**config.mk**
```make
export PLATFORM = asap7
export DESIGN_NAME = cm0_mtx_in_stage
export DESIGN_NICKNAME = d
export VERILOG_FILES = /design/src/rtl/cm0_mtx_in_stage.sv
export SDC_FILE = /design/constraint.sdc
export NUM_CORES = 1
export LEC_CHECK = 0
export ABC_CLOCK_PERIOD_IN_PS = 210
export BUFFER_PORTS_ARGS = -buffer_cell BUFx4_ASAP7_75t_R
export CAP_MARGIN = 25
export CORE_MARGIN = 1
export CORE_UTILIZATION = 40
export CORNER = TC
export CTS_BUF_LIST = BUFx8_ASAP7_75t_R
export DETAILED_ROUTE_END_ITERATION = 12
export PLACE_DENSITY_LB_ADDON = 0.3
export SLEW_MARGIN = 20
export SYNTH_ARGS = -nofsm -noshare
export SYNTH_HDL_FRONTEND = slang
export SYNTH_SLANG_ARGS = --single-unit
```
**constraint.sdc**
```tcl
# times in ps, capacitances in fF
create_clock -name HCLK -period 210 [get_ports HCLK]
set_input_delay 42 -clock HCLK [delete_from_list [all_inputs] [get_ports HCLK]]
set_output_delay 42 -clock HCLK [all_outputs]
set_load 1 [all_outputs]
```
**src/rtl/cm0_mtx_in_stage.sv**
```systemverilog
// Bus-matrix input stage: holds an address phase the output stage
// cannot take yet and stalls the master until it is issued.
module cm0_mtx_in_stage #(
  parameter int ADDR_W = 32
) (
  input  logic              HCLK,
  input  logic              HRESETn,
  input  logic              HSELS,
  input  logic [ADDR_W-1:0] HADDRS,
  input  logic [1:0]        HTRANSS,
  input  logic              HWRITES,
  input  logic [2:0]        HSIZES,
  input  logic [2:0]        HBURSTS,
  input  logic [3:0]        HPROTS,
  input  logic              HMASTLOCKS,
  input  logic              HREADYS,
  output logic              HREADYOUTS,
  output logic              HRESPS,
  output logic              HSELI,
  output logic [ADDR_W-1:0] HADDRI,
  output logic [1:0]        HTRANSI,
  output logic              HWRITEI,
  output logic [2:0]        HSIZEI,
  output logic [2:0]        HBURSTI,
  output logic [3:0]        HPROTI,
  output logic              HMASTLOCKI,
  output logic              req_port,
  input  logic              addr_active,
  input  logic              data_active,
  input  logic              HREADYM,
  input  logic              HRESPM
);

  typedef struct packed {
    logic              sel;
    logic [ADDR_W-1:0] addr;
    logic [1:0]        trans;
    logic              write;
    logic [2:0]        size;
    logic [2:0]        burst;
    logic [3:0]        prot;
    logic              lock;
  } addr_ph_t;

  logic     valid_tran;
  logic     issue;
  logic     capture;
  logic     held_tran;
  logic     held_nxt;
  addr_ph_t live_ph;
  addr_ph_t hold_ph;
  addr_ph_t out_ph;

  assign valid_tran = HSELS & HREADYS & HTRANSS[1];
  assign issue      = addr_active & HREADYM;
  assign capture    = valid_tran & ~issue;

  assign live_ph = '{
    sel:   HSELS & HREADYS,
    addr:  HADDRS,
    trans: HTRANSS,
    write: HWRITES,
    size:  HSIZES,
    burst: HBURSTS,
    prot:  HPROTS,
    lock:  HMASTLOCKS
  };

  always_comb begin
    held_nxt = held_tran;
    unique case (1'b1)
      capture:           held_nxt = 1'b1;
      held_tran & issue: held_nxt = 1'b0;
      default:           held_nxt = held_tran;
    endcase
  end

  always_ff @(posedge HCLK or negedge HRESETn) begin
    if (!HRESETn) begin
      held_tran <= 1'b0;
    end else begin
      held_tran <= held_nxt;
    end
  end

  // Only a transfer that is actually being stalled is captured.
  always_ff @(posedge HCLK or negedge HRESETn) begin
    if (!HRESETn) begin
      hold_ph <= '0;
    end else if (capture) begin
      hold_ph <= live_ph;
    end
  end

  assign out_ph = held_tran ? hold_ph : live_ph;

  assign HSELI      = out_ph.sel;
  assign HADDRI     = out_ph.addr;
  assign HTRANSI    = out_ph.trans;
  assign HWRITEI    = out_ph.write;
  assign HSIZEI     = out_ph.size;
  assign HBURSTI    = out_ph.burst;
  assign HPROTI     = out_ph.prot;
  assign HMASTLOCKI = out_ph.lock;

  assign req_port = held_tran | valid_tran;

  always_comb begin
    HREADYOUTS = 1'b1;
    HRESPS     = 1'b0;
    unique case (1'b1)
      held_tran: begin
        HREADYOUTS = 1'b0;
        HRESPS     = 1'b0;
      end
      data_active: begin
        HREADYOUTS = HREADYM;
        HRESPS     = HRESPM;
      end
      default: begin
        HREADYOUTS = 1'b1;
        HRESPS     = 1'b0;
      end
    endcase
  end

endmodule
```
==> results of run 1 <==
cells in the mapped netlist, drive strengths merged:
cell type  number  area [um^2]
AO21           94        8.806
TIEHI           1      0.04374
OR2             1      0.08748
INV             3       0.1312
NOR2           45        3.937
AND3            2       0.1750
OAI21           1       0.1166
DFFASRHQN      48        18.20
AND2            4       0.4082
AOI21          45        5.249
BUF            25        2.843
NAND2           2       0.2333
worst register-to-register path, stage by stage, from the launching register on:
cell,delay (ps)
DFFASRHQNx1,62
BUFx6f,26
BUFx3,25
INVx3,13
OR2x2,22
AND2x2,19
kinds of logic after synthesis:
group	Yosys count	share of synthesized area [%]
flops	48	45.23
buf+inv	28	7.394
other cells	1	0.1087
simple gates	54	12.03
compound gates	140	35.23
metrics by stage:
stage / instance area, um^2 / hold slack, ps / worst slack [ps] / power (mW)
6_report: 57.62 / 8.198 / -71.93 / 0.8810
5_1_grt: 57.62 / 12.60 / -75.77 / 0.9110
4_1_cts: 56.60 / 14.89 / -68.04 / 0.8725
3_5_place_dp: 53.92 / 67.92 / -25.22 / 0.6666
3_3_place_gp: 53.92 / 67.25 / -21.56 / 0.6626
2_1_floorplan: 42.28 / 20.84 / 2.815 / 0.5415
registers in the layout, indices dropped and copies added, names as in the netlist:
name	cells
hold_ph	47
held_tran	1
final cells by class:
type	count	share of cell area, %
multi-input combinational	194	34.41
clock buffer	6	1.822
tie	48	3.644
clock inverter	2	0.1518
inverter	3	0.2783
tap	72	3.644
sequential	48	31.58
timing repair buffer	124	24.47
timing repair:
item	4_1_cts	5_1_grt
gates resized for setup	22	23
pin swaps	1	0
gates cloned	4	1
hold endpoints to repair	0	0
setup endpoints to repair	49	49
setup buffers	2	0
worst paths after layout:
path	from	end	slack (ps)
hold reg to reg	hold_ph[13]	hold_ph[13]	68
hold / removal	HRESETn	hold_ph[18]	8
setup / recovery	held_tran	HADDRI[16]	-72
min in group HCLK	HADDRS[28]	hold_ph[42]	20
setup reg to reg	held_tran	held_tran	27
max in group asynchronous	HRESETn	hold_ph[13]	165
power breakdown:
| group | total (mW) | internal, mW | switching (mW) |
|---|---|---|---|
| Sequential | 0.350 | 0.294 | 0.0558 |
| Clock | 0.185 | 0.0990 | 0.0864 |
| Combinational | 0.346 | 0.210 | 0.135 |
layer usage:
layer	part of all wire, %	vias up	global-route usage [%]
M7	0	-	0
M6	0	0	0
M5	5.0	0	2.581
M4	10	52	2.607
M3	47	216	14.78
M2	38	1703	17.97
M1	-	1183	-
==> results.cfg, run 1 <==
[cells_and_area]
stdcell_count = 497
postLayoutCoreUtil_pct = 59.34
drive_above_1_share_pct = 44.94
layout_common_cells = BUFx4 (89), AO21x1 (54), DFFASRHQNx1 (48), TIEHIx1 (48), AOI21x1 (45)
seq_area_um2 = 18.20
fillers = 537
multi_input_area_um2 = 19.83
layout_commonest_cell = BUFx4
antenna_cells = 0
nets = 478
area.growth.synth_to_final_pct = 43.24

[flow_run]
maxCapViolCount = 0

[setup_path]
crit_fanout = 7
end_kind = output port
crit_type = flop to output port
critPathSlowestCell = DFFASRHQNx1
r2r_cells = 5
critPathArrivalTime_ps = 240
worstPathRequired_ps = 168
crit_family = buffers and inverters
start_kind = flop
max_stage_delay_ps = 62
cp.depth = 5
cp.buffers_inverters = 4
cp_cell_sequence = BUFx6f -> BUFx12f -> BUFx4 -> AO21x1 -> BUFx4
crit_top_cell = BUFx4

[synth]
syn_inst = 271
yosysSeqAreaShare_pct = 45.23
yosysUniqueCellTypes = 20
yosysWarnings = 1
synth.avg_cell_area_um2 = 0.1484
ys_ff_latch = 48
synth_area_um2 = 40.23

[sta]
fin_crit_ps = 281.9
finalHoldViolCount = 0
tightestPinTransition_ps = 123.9
fmax_mhz = 3547
setup_viol = 49
fin_crit_sh_pct = 134.3
final-max-slew-violation-count = 0
maxSlewHeadroom_pct = 61.28
skew_ps = 0
setup_slack_ps = -71.93
final.setup.tns_ps = -3109
rsz0062_at_grt = true

[die]
dieHeight_um = 12.03
coreArea_um2 = 97.10
row_count = 36
die_area_um2 = 144.7
die_w_um = 12.03
initial_core_util_pct = 41.43
ioPinCount = 104

[outcome]
status = finished with violations
violations = negative setup slack

[placed_design]
dp_cells = 482
port_buffers = 103
dpl.hpwl_um = 642.9
gp_congestion = 0.5294

[global_routing]
grt_pass1_wl_um = 1497
grt_pass1_vias = 3050
grt_max_degree = 49
overflow = 0
grt_usage_pct = 7.717

[clock_tree]
clock_latency_ps = 49
clock_path_buffers = 2
hold_buffers = 0
clk_pin_slew_ps = 19
cts-buffers-inserted = 5
cts_sinks = 48
cts_tree = built
root_buffer = BUFx8
cts.htree.levels = 2

[drt]
drt_iter0_markers = 104
routed_wl_um = 908
wl_m2_um = 343
m3_length_um = 427
first_pass_iters = 2
viasPerCell = 6.346
vias = 3154
m4_length_um = 92
wire_per_inst_um = 1.827
drcViolationCount = 0
ant_nets = 0

[power]
leakage_nw = 43.73
power_density_mw_per_mm2 = 15290
ir_drop_v = 0.004962

[hold_path]
worstHoldPathType = input pin to asynchronous set/reset pin
(Power assumes the default switching activity.)
==> run 2: changes to the inputs <==
SETUP_SLACK_MARGIN = 40.0   (was default)
==> run 2 against run 1 <==
The run still ends with negative setup slack unresolved. Worst setup slack improved by 5.2 ps. Design area about the same. Non-clock buffer count increased by 6. Utilization about the same. Sequential share of layout area about the same. First-iteration DRC count unchanged. Sequential power about the same. Global-route usage decreased by 0.32 points. Critical path depth unchanged. Register-to-register slack got worse by 6 ps. Hold slack got worse by 1.6 ps. Largest cell class unchanged.
==> results.cfg, run 2 (synthesis results as in run 1) <==
[outcome]
status = finished with violations
violations = negative setup slack

[setup_path]
critPathArrivalTime_ps = 235
critPathSlowestCell = DFFASRHQNx1
crit_top_cell = BUFx6f
crit_type = flop to output port
max_stage_delay_ps = 69
end_kind = output port
crit_fanout = 11
cp_cell_sequence = BUFx6f -> BUFx6f -> NOR2x1 -> AO21x1 -> BUFx4
worstPathRequired_ps = 168
start_kind = flop

[clock_tree]
cts.htree.levels = 2
clock_latency_ps = 49
clk_pin_slew_ps = 18
cts-buffers-inserted = 5
cts_sinks = 48
root_buffer = BUFx8
clock_path_buffers = 2
cts_tree = built

[global_routing]
grt_pass1_wl_um = 1437
grt_usage_pct = 7.401
overflow = 0
grt_pass1_vias = 3047
grt_max_degree = 49

[cells_and_area]
largest_reg_flops = 47
stdcell_count = 503
drive_above_1_share_pct = 44.32
nets = 484
postLayoutCoreUtil_pct = 59.37
layout_common_cells = BUFx4 (90), AO21x1 (54), DFFASRHQNx1 (48), TIEHIx1 (48), AOI21x1 (45)
fillers = 545
layout_commonest_cell = BUFx4
reg.largest.list = hold_ph x47, held_tran x1
area.growth.synth_to_final_pct = 43.31
regMostFlops = hold_ph
antenna_cells = 0

[drt]
drcViolationCount = 0
routed_wl_um = 859
drt_iter0_markers = 104
viasPerCell = 6.093
vias = 3065
first_pass_iters = 2
m3_length_um = 407
wl_m2_um = 310
m4_length_um = 97
maxUsedRoutingLayer = M5
wire_per_inst_um = 1.708
ant_nets = 0

[placed_design]
dp_cells = 490
gp_congestion = 0.5129
port_buffers = 103
dpl.hpwl_um = 652.5

[power]
ir_drop_v = 0.004958
leakage_nw = 44.06
switching_power_mw = 0.2709
switching_share_pct = 31.02
p_seq_share_pct = 39.8
cellInternalPower_mw = 0.6023
power_density_mw_per_mm2 = 15150
total_power_mw = 0.8733
p_comb_share_pct = 39.1
power_frac_clock_pct = 21.2

[die]
dieHeight_um = 12.03
die_w_um = 12.03
die_area_um2 = 144.7
row_count = 36
ioPinCount = 104
initial_core_util_pct = 41.43
coreArea_um2 = 97.10

[sta]
fin_crit_ps = 276.7
maxSlewHeadroom_pct = 57.69
final-max-slew-violation-count = 0
skew_ps = 0
setup_slack_ps = -66.72
tightestPinTransition_ps = 135.4
fmax_mhz = 3614
rsz0062_at_grt = true
finalHoldViolCount = 0
setup_viol = 49
fin_crit_sh_pct = 131.8
worst_hold_slack_ps = 6.645
final.setup.tns_ps = -3095

[flow_run]
maxCapViolCount = 0

[hold_path]
worstHoldPathType = input pin to asynchronous set/reset pin
run 2: changes by cell type in the layout (fill, tap and decap cells not counted), moves of 2 or more:
cell     previous run  this run
BUFx6f              6        18
NOR2x1             31        37
NOR2x2             14         8
BUFx4f             17        13
BUFx12f             5         2
BUFx10              2         0
run 2: worst paths after layout:
kind / start / endpoint / slack, ps / cells past startpoint
worst max-delay path: held_tran / HSIZEI[2] / -67 / 5
worst min-delay path: HRESETn / hold_ph[20] / 7 / 1
worst max register to register: held_tran / held_tran / 21 / 5
worst min register to register: hold_ph[13] / hold_ph[13] / 69 / 2
max in group asynchronous: HRESETn / hold_ph[42] / 162 / 1
min in group HCLK: HADDRS[29] / hold_ph[43] / 20 / 2
run 2: stage by stage:
step                      setup slack, ps  instance area [um^2]
after floorplan                     19.77                 42.70
after global placement             -8.490                 54.91
after detailed placement           -10.40                 54.91
after CTS                          -65.87                 57.23
after global routing               -74.76                 57.65
final                              -66.72                 57.65
run 2: repair_timing:
| action | in CTS | in global routing |
|---|---|---|
| cloned | 3 | 0 |
| setup endpoints to repair | 50 | 50 |
| setup buffers | 2 | 0 |
| pin swaps | 1 | 0 |
| gates resized for setup | 24 | 8 |
| hold buffers | 0 | 0 |
| hold endpoints to repair | 0 | 0 |
run 2: final cells by class:
class	count	area (um^2)	share of cell area (%)
Inverter	3	0.1895	0.3288
Tie cell	48	2.100	3.642
Clock inverter	2	0.08748	0.1517
Multi-Input combinational cell	194	19.48	33.79
Sequential cell	48	18.20	31.56
Timing Repair Buffer	130	14.45	25.06
Clock buffer	6	1.050	1.821
Tap cell	72	2.100	3.642
run 2: power by group through the flow:
| stage | Clock (mW) | Combinational (mW) | Sequential (mW) |
|---|---|---|---|
| 2_1_floorplan | 0 | 0.202 | 0.344 |
| 3_3_place_gp | 0 | 0.322 | 0.349 |
| 3_5_place_dp | 0 | 0.325 | 0.349 |
| 4_1_cts | 0.187 | 0.341 | 0.345 |
| 5_1_grt | 0.196 | 0.358 | 0.352 |
| 6_report | 0.185 | 0.341 | 0.348 |
run 2: routing by layer:
metal	vias to the layer above	track usage [%]
M7	-	0
M6	0	0
M5	0	2.609
M4	52	3.231
M3	193	14.24
M2	1625	16.36
M1	1195	-
run 2: critical path, delay by kind of cell (launching register included):
family / cells / cell delay [ps]
and+or+nand+nor: 1 / 13
AOI/OAI and AO/OA: 1 / 22
DFF: 1 / 69
buffers and inverters: 3 / 78
